`config.mk`:
```
export PLATFORM = asap7
export DESIGN_NAME = keypad_scanner
export DESIGN_NICKNAME = d
export VERILOG_FILES = /design/src/rtl/keypad_scanner.sv
export SDC_FILE = /design/constraint.sdc
export NUM_CORES = 1
export LEC_CHECK = 0
export ABC_AREA = 1
export BUFFER_PORTS_ARGS = -buffer_cell BUFx4_ASAP7_75t_R
export CORE_MARGIN = 1
export CORE_UTILIZATION = 39
export CORNER = BC
export DETAILED_ROUTE_END_ITERATION = 12
export SYNTH_ARGS = -nofsm -noshare
export SYNTH_HDL_FRONTEND = slang
export SYNTH_SLANG_ARGS = --single-unit
export TNS_END_PERCENT = 5
```
`constraint.sdc`:
```
# times in ps, capacitances in fF
create_clock -name clk -period 740 [get_ports clk]
set_input_delay 111 -clock clk [delete_from_list [all_inputs] [get_ports clk]]
set_output_delay 111 -clock clk [all_outputs]
set_load 5 [all_outputs]
```
`src/rtl/keypad_scanner.sv`:
```
// 3x3 active-low matrix scanner with scan-level debounce and single-key press events.
// Optional WAM_HIT_CHECK_EN adds hit/miss strobes judged against the lit-mole mask.
module keypad_scanner #(
  parameter int SCAN_DIV       = 50_000,
  parameter int DEBOUNCE_SCANS = 4
) (
  input  logic       clk,
  input  logic       resetn,
  input  logic [2:0] key_matrix_row,
  output logic [2:0] key_matrix_col,
  input  logic [8:0] lights,
  output logic       key_valid,
  output logic [3:0] key_code,
  output logic       key_held
`ifdef WAM_HIT_CHECK_EN
  ,
  output logic       hit,
  output logic       miss
`endif
);

  localparam int DIV_W = (SCAN_DIV > 2) ? $clog2(SCAN_DIV) : 1;

  typedef enum logic [1:0] {DRIVE0, DRIVE1, DRIVE2} state_e;

  state_e           state_q, state_d;
  logic [DIV_W-1:0] div_q, div_d;
  logic [2:0]       row_s1_q, row_s2_q;
  logic [8:0]       snap_q, snap_d;
  logic [8:0]       prev_q, prev_d;
  logic [3:0]       match_q, match_d;
  logic [8:0]       stable_q, stable_d;
  logic             lockout_q, lockout_d;
  logic             valid_q, valid_d;
  logic [3:0]       code_q, code_d;

  logic             tc;
  logic [2:0]       samp;
  logic [8:0]       full_snap;
  logic [3:0]       ones;

  always_comb begin
    state_d        = state_q;
    div_d          = div_q + 1'b1;
    snap_d         = snap_q;
    prev_d         = prev_q;
    match_d        = match_q;
    stable_d       = stable_q;
    lockout_d      = lockout_q;
    valid_d        = 1'b0;
    code_d         = code_q;
    key_matrix_col = 3'b110;
    full_snap      = snap_q;
    ones           = 4'd0;
    samp           = ~row_s2_q;
    tc             = (div_q == DIV_W'(SCAN_DIV - 1));

    case (state_q)
      DRIVE0:  key_matrix_col = 3'b110;
      DRIVE1:  key_matrix_col = 3'b101;
      DRIVE2:  key_matrix_col = 3'b011;
      default: key_matrix_col = 3'b110;
    endcase

    if (tc) begin
      div_d = '0;
      // Each column contributes one bit per row: index row*3+col.
      case (state_q)
        DRIVE0: begin
          full_snap[0] = samp[0];
          full_snap[3] = samp[1];
          full_snap[6] = samp[2];
          state_d      = DRIVE1;
        end
        DRIVE1: begin
          full_snap[1] = samp[0];
          full_snap[4] = samp[1];
          full_snap[7] = samp[2];
          state_d      = DRIVE2;
        end
        default: begin
          full_snap[2] = samp[0];
          full_snap[5] = samp[1];
          full_snap[8] = samp[2];
          state_d      = DRIVE0;
        end
      endcase
      snap_d = full_snap;

      if (state_q == DRIVE2) begin
        if (full_snap == prev_q) begin
          if (match_q != 4'(DEBOUNCE_SCANS)) match_d = match_q + 4'd1;
        end else begin
          match_d = 4'd1;
        end
        prev_d = full_snap;
        if (match_d == 4'(DEBOUNCE_SCANS)) stable_d = full_snap;
      end
    end

    for (int i = 0; i < 9; i++) ones = ones + 4'(stable_d[i]);

    // Multi-key chords lock out events until the matrix is fully released.
    if (stable_d == 9'd0) lockout_d = 1'b0;
    else if (ones > 4'd1) lockout_d = 1'b1;

    if ((stable_q == 9'd0) && (ones == 4'd1) && !lockout_q) begin
      valid_d = 1'b1;
      for (int i = 0; i < 9; i++) begin
        if (stable_d[i]) code_d = 4'(i);
      end
    end
  end

  always_ff @(posedge clk or negedge resetn) begin
    if (!resetn) begin
      state_q   <= DRIVE0;
      div_q     <= '0;
      row_s1_q  <= 3'b111;
      row_s2_q  <= 3'b111;
      snap_q    <= '0;
      prev_q    <= '0;
      match_q   <= '0;
      stable_q  <= '0;
      lockout_q <= 1'b0;
      valid_q   <= 1'b0;
      code_q    <= '0;
    end else begin
      state_q   <= state_d;
      div_q     <= div_d;
      row_s1_q  <= key_matrix_row;
      row_s2_q  <= row_s1_q;
      snap_q    <= snap_d;
      prev_q    <= prev_d;
      match_q   <= match_d;
      stable_q  <= stable_d;
      lockout_q <= lockout_d;
      valid_q   <= valid_d;
      code_q    <= code_d;
    end
  end

  assign key_valid = valid_q;
  assign key_code  = code_q;
  assign key_held  = |stable_q;

`ifdef WAM_HIT_CHECK_EN
  // lights is looked at live, in the same cycle key_valid is high.
  assign hit  = valid_q & lights[code_q];
  assign miss = valid_q & ~lights[code_q];
`else
  logic unused_lights;
  assign unused_lights = ^lights;
`endif

endmodule

```
==> results.ini, run 1 <==
[status]
status=finished, final reports clean

[worst_setup_path]
r2r_slack_ps=126
path_delay_family=simple AND/OR/NAND/NOR gates
start_kind=register
cp_num_buf_inv=3
slowest_stage=DFFASRHQNx1
path_max_fanout=14
crit_path_max_incr_delay_ps=97
cp-end-kind=register
worstPathArrival_ps=648
worstPathRequired_ps=774
r2r-start=state_q[1]
path_cells=BUFx3 -> AND2x2 -> OAI21x1 -> NAND2x1 -> NOR2x1 -> NAND2x1 -> NOR2x2 -> NAND3x2 -> NOR2x2 -> NOR2x1 -> AO21x1 -> FAx1 -> INVx1 -> OAI21x1 -> NAND3x2 -> NAND3x1 -> NAND3x1 -> NAND3x1 -> NAND2x2 -> NOR2x2 -> INVx3 -> NAND3x2 -> OAI21x1
rr_endpoint=key_code[1]
critical_path_class=reg -> reg
reg2reg_depth=23

[grt]
grt-ovfl-total=0
grt_usage_pct=6.53
grt_max_degree=62
grt_pass1_wl_mm=1.79
grt_pass1_vias=3842

[place]
placed_cells=621
dpl_worst_slack_ps=128
dp_hpwl_um=808
port_buffers=13
gp_congestion=0.536

[power]
max-vdd-ir-drop_mv=0.809
p_leak_nw=37.9
power.total_mw=0.182
power_density_nw_per_um2=2590

[timing]
hold_viol=0
fin_setup_tns_ps=0
finalWorstSetupSlack_ps=126
holdWs_ps=31.7
worstMarginPinSlew_ps=166
fin_crit_sh_pct=83.0
fin_worst_skew_ps=3.35
slew_headroom_pct=48.0
rsz0062_at_grt=no
clock.fmax_ghz=1.63
fin_crit_ps=614
slew_violations=0
setup_viol=0

[clock_network]
tritoncts=built
htreeDepth=3
clock_sinks=61
cts_buffer_depth=2
clkTransAtPathRegs_ps=17
clock_latency_ps=47
cts_buffers=9
cts-resized-gates=0
cts_hold_buf=0
post-cts-setup-buffers=0
cts-root-buf=BUFx4

[yosys]
synth_top_cell_area_share_pct=36.5
ys_seq_area_share_pct=36.5
netlist_area_um2=63.4
synth_common_cells=NOR2x1 (71), INVx1 (69), DFFASRHQNx1 (61), OAI21x1 (39)
synthArstFlopShare_pct=100
ys_ff_latch=61
yosysMostFrequentCell=NOR2x1
synth_cells=468
yosys_warnings=1
synthTopCellsByArea=DFFASRHQNx1 (36%), NOR2x1 (9.8%), OAI21x1 (7.2%)
synth.largest_area_cell=DFFASRHQNx1
synth.distinct_cells=35
ys.flop_type=DFFASRHQNx1
synth.avg_cell_area_um2=0.136

[final_layout]
fill_cells=844
fin_nets=555
diodes=0
drive_above_1_share_pct=16.3
fin_cells=637
area_growth_pct=10.8

[routing]
drt_iter0_drc=53
avgViaCountPerCell=6.25
drc=0
vias=3983
drtPass1Iterations=4
wl_mm=1.06
ant_nets=0
routedWlPerCell_um=1.66

[job]
drv_cap=0

[floorplan]
start_util_pct=40.2
core_region_area_um2=158
core.rowCount=46
die_x_um=14.8
die_h_um=14.8
dieArea_um2=218
ios=23

[min_path]
hold_path_depth=1
hp-start=row_s1_q[0]
min_path_type=reg -> reg
hold-path-endpoint=row_s2_q[0]

worst max path at each step:
stage | start | endpoint | slack [ps] | cells after the start
CTS | state_q[1] | key_code[1] | 125 | 23
floorplan | state_q[1] | key_code[3] | 224 | 20
global placement | state_q[1] | key_code[1] | 132 | 23
finish | state_q[1] | key_code[1] | 126 | 23
global route | state_q[1] | key_code[3] | 95 | 21
detailed placement | state_q[1] | key_code[1] | 128 | 23
per-stage QoR:
stage                     utilization [%]  instance area (µm²)
after detailed placement             43.5                 68.6
after global routing                 44.6                 70.3
final                                44.6                 70.3
after CTS                            44.6                 70.3
after global placement               43.5                 68.6
after floorplan                         -                 66.1
cells by family after synthesis:
kind of cell	count (synthesis)	synth area share, %
compound gates	120	20.4
xor+xnor	11	2.78
fa+ha+maj	1	0.322
buf+inv	88	8.09
flops	61	36.5
other cells	1	0.0689
simple gates	186	31.9
cell type report:
cell class                 count  area (µm²)  area share, %
timing repair buffer          15        1.50           2.14
clock inverter                 3       0.219          0.311
tie                           61        2.67           3.80
sequential                    61        23.1           32.9
inverter                      74        3.44           4.90
tap                           92        2.68           3.82
multi-input combinational    318        35.1           50.0
clock buffer                  13        1.52           2.16
registers in the layout (all words and copies together), names as in the netlist:
signal	count
match_q	4
stable_q	9
row_s2_q	3
key_code	4
key_valid	1
state_q	2
snap_q	9
div_q	16
lockout_q	1
prev_q	9
row_s1_q	3
layout by cell type (no fill, tap or decap), types with 3 or more instances in the layout:
cell / netlist / routed
OA21x2: 7 / 7
BUFx4: 0 / 22
INVx1: 69 / 69
NOR2x1: 71 / 71
TIEHIx1: 1 / 61
BUFx8: 0 / 3
AOI21x1: 31 / 31
AND4x1: 4 / 4
NAND2x2: 10 / 10
AND2x2: 11 / 11
NAND3x2: 4 / 4
NAND2x1: 38 / 38
NOR3x1: 7 / 7
NAND3x1: 16 / 16
INVx3: 1 / 4
DFFASRHQNx1: 61 / 61
AO21x1: 38 / 38
NOR2x2: 6 / 6
OAI21x1: 39 / 39
AND3x1: 13 / 13
XOR2x2: 11 / 11
power breakdown:
group	switching (mW)	internal (mW)
clock	0.0461	0.0507
combinational	0.00919	0.00258
sequential	0.000818	0.0724
per-layer routing:
metal	part of all wire (%)	wire (µm)	vias to the layer above	GRT usage, %
M7	0	0	-	0
M6	0	0	0	0
M3	50	528	120	13.0
M4	5.3	56	24	1.59
M2	42	444	2262	15.0
M5	2.6	28	0	2.26
M1	-	-	1577	-
Power figures use the tool's default switching activity.
==> run 2: changes to the inputs <==
==> constraint.sdc (replaced) <==
# times in ps, capacitances in fF
create_clock -name clk -period 590 [get_ports clk]
set_input_delay 88.5 -clock clk [delete_from_list [all_inputs] [get_ports clk]]
set_output_delay 88.5 -clock clk [all_outputs]
set_load 5 [all_outputs]
==> run 2 against run 1 <==
Die area is the same. Via count grew 0.58%. Worst setup slack lost 85 ps. Clock skew shrank 0.23 ps. Global-route usage shrank 0.077 points. Wire length shrank 0.47%. Sequential share of layout area shrank 0.10 points. Final cell count grew 0.47%. Clock power grew 21%. Combinational power grew 25%. Critical path type unchanged. Highest routed layer unchanged.
==> results.ini, run 2 (synthesized netlist as in run 1, its figures left out) <==
[clock_network]
clkTransAtPathRegs_ps=17
tritoncts=built
cts-resized-gates=0
htreeDepth=3
clock_latency_ps=47
cts_buffer_depth=2
clock_sinks=61
cts_buffers=9
cts_hold_buf=0
cts-root-buf=BUFx4
post-cts-setup-buffers=0

[status]
status=finished, final reports clean

[place]
port_buffers=13
gp_congestion=0.530
dpl_worst_slack_ps=43.9
dp_hpwl_um=801

[worst_setup_path]
start_kind=register
path_max_fanout=14
path_delay_family=simple AND/OR/NAND/NOR gates
rr_endpoint=key_code[2]
cp-startpoint=state_q[0]
cp_num_buf_inv=5
cp-end-kind=register
worstPathArrival_ps=583
r2r-start=state_q[0]
r2r_slack_ps=40
path_cells=BUFx3 -> OAI21x1 -> INVx1 -> OAI21x1 -> NAND2x1 -> NAND2x1 -> NOR2x1 -> NAND3x2 -> NOR2x2 -> AO21x1 -> FAx1 -> BUFx3 -> INVx1 -> OAI21x1 -> NAND3x2 -> NAND3x1 -> NAND3x1 -> NAND3x1 -> NAND2x2 -> NOR2x2 -> INVx3 -> NAND3x2 -> OAI21x1
crit_path_max_incr_delay_ps=75
critical_path_class=reg -> reg
worstPathRequired_ps=623
crit_path_frequent_cell=OAI21x1
slowest_stage=DFFASRHQNx1
reg2reg_depth=23
crit_cells=23
worstSetupEndpoint=key_code[2]

[routing]
drc=0
avgViaCountPerCell=6.26
drtPass1Iterations=3
vias=4006
wl_mm=1.05
ant_nets=0
routedWlPerCell_um=1.64
drt_iter0_drc=58

[job]
drv_cap=0

[timing]
slew_violations=0
fin_crit_sh_pct=93.2
setup_viol=0
hold_viol=0
fin_worst_skew_ps=3.12
holdWs_ps=29.3
fin_crit_ps=550
slew_headroom_pct=58.4
clock.fmax_ghz=1.82
fin_setup_tns_ps=0
worstMarginPinSlew_ps=133
finalWorstSetupSlack_ps=40.2
rsz0062_at_grt=no

[min_path]
hold_path_depth=1
hp-start=row_s1_q[2]
min_path_type=reg -> reg

[final_layout]
largest_reg_flops=16
diodes=0
drive_above_1_share_pct=16.8
regArea_um2=23.1
multi_input_area_um2=35.1
fill_cells=826
final_cell_mix=NOR2x1 (71), INVx1 (69), DFFASRHQNx1 (61), TIEHIx1 (61), OAI21x1 (39)
layout_commonest_cell=NOR2x1
fin_nets=558
regMostFlops=div_q
area_growth_pct=11.1

[floorplan]
core_region_area_um2=158
die_x_um=14.8
ios=23
start_util_pct=40.2
dieArea_um2=218
core.rowCount=46
die_h_um=14.8

[grt]
grt_pass1_vias=3755
grt_usage_pct=6.46
grt-ovfl-total=0
grt_max_degree=62
grt_pass1_wl_mm=1.76

[power]
p_leak_nw=38.4
power_density_nw_per_um2=3180
max-vdd-ir-drop_mv=0.970

[run 2: layout make-up]
type,instances,area share (%)
Multi-Input combinational cell,318,49.8
Sequential cell,61,32.8
Inverter,74,4.88
Tap cell,92,3.80
Tie cell,61,3.78
Timing Repair Buffer,18,2.58
Clock buffer,11,1.74
Clock inverter,5,0.579
[run 2: per-stage QoR]
stage / instances / utilization, % / cell area (µm²) / total power [mW]
floorplan: 528 / - / 66.1 / 0.104
global placement: 624 / 43.7 / 68.9 / 0.109
detailed placement: 624 / 43.7 / 68.9 / 0.109
CTS: 640 / 44.7 / 70.5 / 0.227
global route: 640 / 44.7 / 70.5 / 0.233
finish: 640 / 44.7 / 70.5 / 0.224
[run 2: worst min-delay path by stage]
stage	endpoint	slack (ps)
detailed placement	row_s2_q[0]	31
global route	row_s2_q[2]	31
finish	row_s2_q[2]	29
floorplan	row_s2_q[0]	31
CTS	row_s2_q[2]	29
global placement	row_s2_q[0]	31
[run 2: routing by layer]
layer	GRT usage (%)	routed length [µm]	vias to the layer above	share of wire, %
M1	-	-	1585	-
M2	15.2	449	2279	43
M3	12.5	513	120	49
M4	1.17	58	22	5.5
M5	2.64	31	0	2.9
M6	0	0	0	0
M7	0	0	-	0
[run 2: where the power goes]
part / switching, mW / total (mW) / internal (mW)
logic: 0.0115 / 0.0148 / 0.00323
clock network: 0.0627 / 0.117 / 0.0548
registers: 0.00103 / 0.0918 / 0.0908
==> run 3: changes to the inputs <==
--- a/config.mk
+++ b/config.mk
@@ -5,7 +5,6 @@
 export SDC_FILE = /design/constraint.sdc
 export NUM_CORES = 1
 export LEC_CHECK = 0
-export ABC_AREA = 1
 export BUFFER_PORTS_ARGS = -buffer_cell BUFx4_ASAP7_75t_R
 export CORE_MARGIN = 1
 export CORE_UTILIZATION = 39
==> run 3 against run 2 <==
Sequential share of layout area up 3.0 points. Highest routed layer unchanged. Fmax up 7.6%. Area after synthesis down 9.6%. Wire length increased by 3.8%.
==> results.ini, run 3 <==
[status]
status=finished, final reports clean

[clock_network]
cts-root-buf=BUFx4
cts-resized-gates=0
cts_hold_buf=0
clock_latency_ps=47
cts_buffers=9
clkTransAtPathRegs_ps=15
htreeDepth=3
clock_sinks=61
cts_buffer_depth=2
post-cts-setup-buffers=0
tritoncts=built

[yosys]
synthArstFlopShare_pct=100
synth_common_cells=DFFASRHQNx1 (61), NAND2x1 (43), INVx1 (35), AND2x2 (30), OA21x2 (27)
synth_cells=407
synth_top_cell_area_share_pct=40.3
yosysMostFrequentCell=DFFASRHQNx1
synth.distinct_cells=44
synth.largest_area_cell=DFFASRHQNx1
ys_ff_latch=61
netlist_area_um2=57.4
synth.avg_cell_area_um2=0.141
ys_seq_area_share_pct=40.3
ys.flop_type=DFFASRHQNx1
synthTopCellsByArea=DFFASRHQNx1 (40%), NAND2x1 (6.6%), OA21x2 (4.8%)
yosys_warnings=1

[worst_setup_path]
cp-end-kind=register
worstPathArrival_ps=543
r2r-start=div_q[0]
start_kind=register
rr_endpoint=key_code[2]
reg2reg_depth=15
worstPathRequired_ps=622
critical_path_class=reg -> reg
worstSetupEndpoint=key_code[2]
r2r_slack_ps=79
cp-startpoint=div_q[0]
path_max_fanout=12

[floorplan]
ios=23
dieArea_um2=200
die_h_um=14.1
die_x_um=14.1
core.rowCount=44
core_region_area_um2=144
start_util_pct=39.9

[final_layout]
drive_above_1_share_pct=30.2
final_cell_mix=DFFASRHQNx1 (61), TIEHIx1 (61), NAND2x1 (43)
largest_reg_flops=16
final_util_pct=45.0
regMostFlops=div_q
fin_cells=572
area_growth_pct=12.7
fin_nets=495
diodes=0
fill_cells=767

[timing]
rsz0062_at_grt=no
setup_viol=0
worstMarginPinSlew_ps=118
fin_setup_tns_ps=0
fin_worst_skew_ps=3.36
clock.fmax_ghz=1.96
fin_crit_ps=511
slew_violations=0
hold_viol=0
fin_crit_sh_pct=86.6
slew_headroom_pct=63.1
finalWorstSetupSlack_ps=78.9

[routing]
drc=0
drt_iter0_drc=92
dr_wl_m4_um=65
top_layer=M5
routedWlPerCell_um=1.91
vias=3938
wl_mm=1.09
drtPass1Iterations=2
ant_nets=0
route.layer.m2.wl_um=448
avgViaCountPerCell=6.88
m3_length_um=548

[power]
power_density_nw_per_um2=3460
max-vdd-ir-drop_mv=1.29
p_leak_nw=36.6

[grt]
grt_usage_pct=7.08
grt_pass1_wl_mm=1.76
grt_pass1_vias=3639
grt_max_degree=62
grt-ovfl-total=0

[place]
port_buffers=13
dpl_worst_slack_ps=84.2
placed_cells=557
dp_hpwl_um=802
gp_congestion=0.556

[job]
drv_cap=0

[min_path]
min_path_type=reg -> reg

[run 3: cell types whose count changed in the layout (fill, tap and decap cells not counted), sizes merged, moves of 19 or more]
cell,delta
OAI21,-26
AOI21,-26
NAND3,-19
OA21,+20
AND2,+21
NOR2,-65
OR3,+19
INV,-38
[run 3: final cells by class]
| type | count | area [µm²] | area share [%] |
|---|---|---|---|
| multi-input combinational | 292 | 31.2 | 48.3 |
| clock inverter | 3 | 0.233 | 0.361 |
| tie | 61 | 2.67 | 4.13 |
| tap | 88 | 2.57 | 3.97 |
| sequential | 61 | 23.1 | 35.8 |
| inverter | 38 | 1.74 | 2.68 |
| clock buffer | 12 | 1.40 | 2.17 |
| timing repair buffer | 17 | 1.68 | 2.59 |
[run 3: kinds of logic (layout without fill, tap and decap cells)]
kind of cell             after synthesis  in the layout  synth area share [%]
AO/OA/AOI/OAI                         98             98                  20.5
XOR/XNOR                              17             17                  4.75
adder cells (fa/ha/maj)                1              1                 0.356
buffers and inverters                 53             70                  5.13
flip-flops                            61             61                  40.3
other                                  1             61                0.0763
AND/OR/NAND/NOR                      176            176                  28.8
[run 3: worst max-delay path, cell delays in order, from the launching register on]
cell         delay (ps)
DFFASRHQNx1          56
OR4x1                39
OR4x1                38
OR5x1                33
OR5x1                33
OR5x1                62
NAND2x1              16
OA21x2               23
FAx1                 36
BUFx3                20
XNOR2x2              27
OR4x1                32
AND2x4               19
AND2x4               17
OA211x2              28
AOI211x1             12
[run 3: metal layers]
layer	vias to the layer above	track usage (%)
M5	0	2.53
M7	-	0
M6	0	0
M3	153	13.9
M2	2259	16.7
M4	25	1.50
M1	1501	-
[run 3: how the worst min path moves through the flow]
stage,start,endpoint,slack [ps],cells after the start
floorplan,row_s1_q[0],row_s2_q[0],31,1
CTS,row_s1_q[1],row_s2_q[1],32,1
global route,row_s1_q[1],row_s2_q[1],33,1
detailed placement,row_s1_q[1],row_s2_q[1],31,1
finish,row_s1_q[0],row_s2_q[0],32,1
global placement,row_s1_q[0],row_s2_q[0],32,1
[run 3: per-stage QoR]
| stage | power [mW] | hold slack [ps] | cell area (µm²) |
|---|---|---|---|
| after floorplan | 0.103 | 30.8 | 60.0 |
| after CTS | 0.225 | 31.7 | 64.6 |
| after global routing | 0.232 | 32.7 | 64.6 |
| after detailed placement | 0.107 | 31.5 | 63.0 |
| final | 0.223 | 31.6 | 64.6 |
| after global placement | 0.107 | 31.5 | 63.0 |
[run 3: power by group]
part	switching [mW]	leakage (nW)	internal [mW]	total, mW
Clock	0.0584	1.27	0.0600	0.118
Sequential	0.00110	6.28	0.0908	0.0919
Combinational	0.00962	29.1	0.00338	0.0130
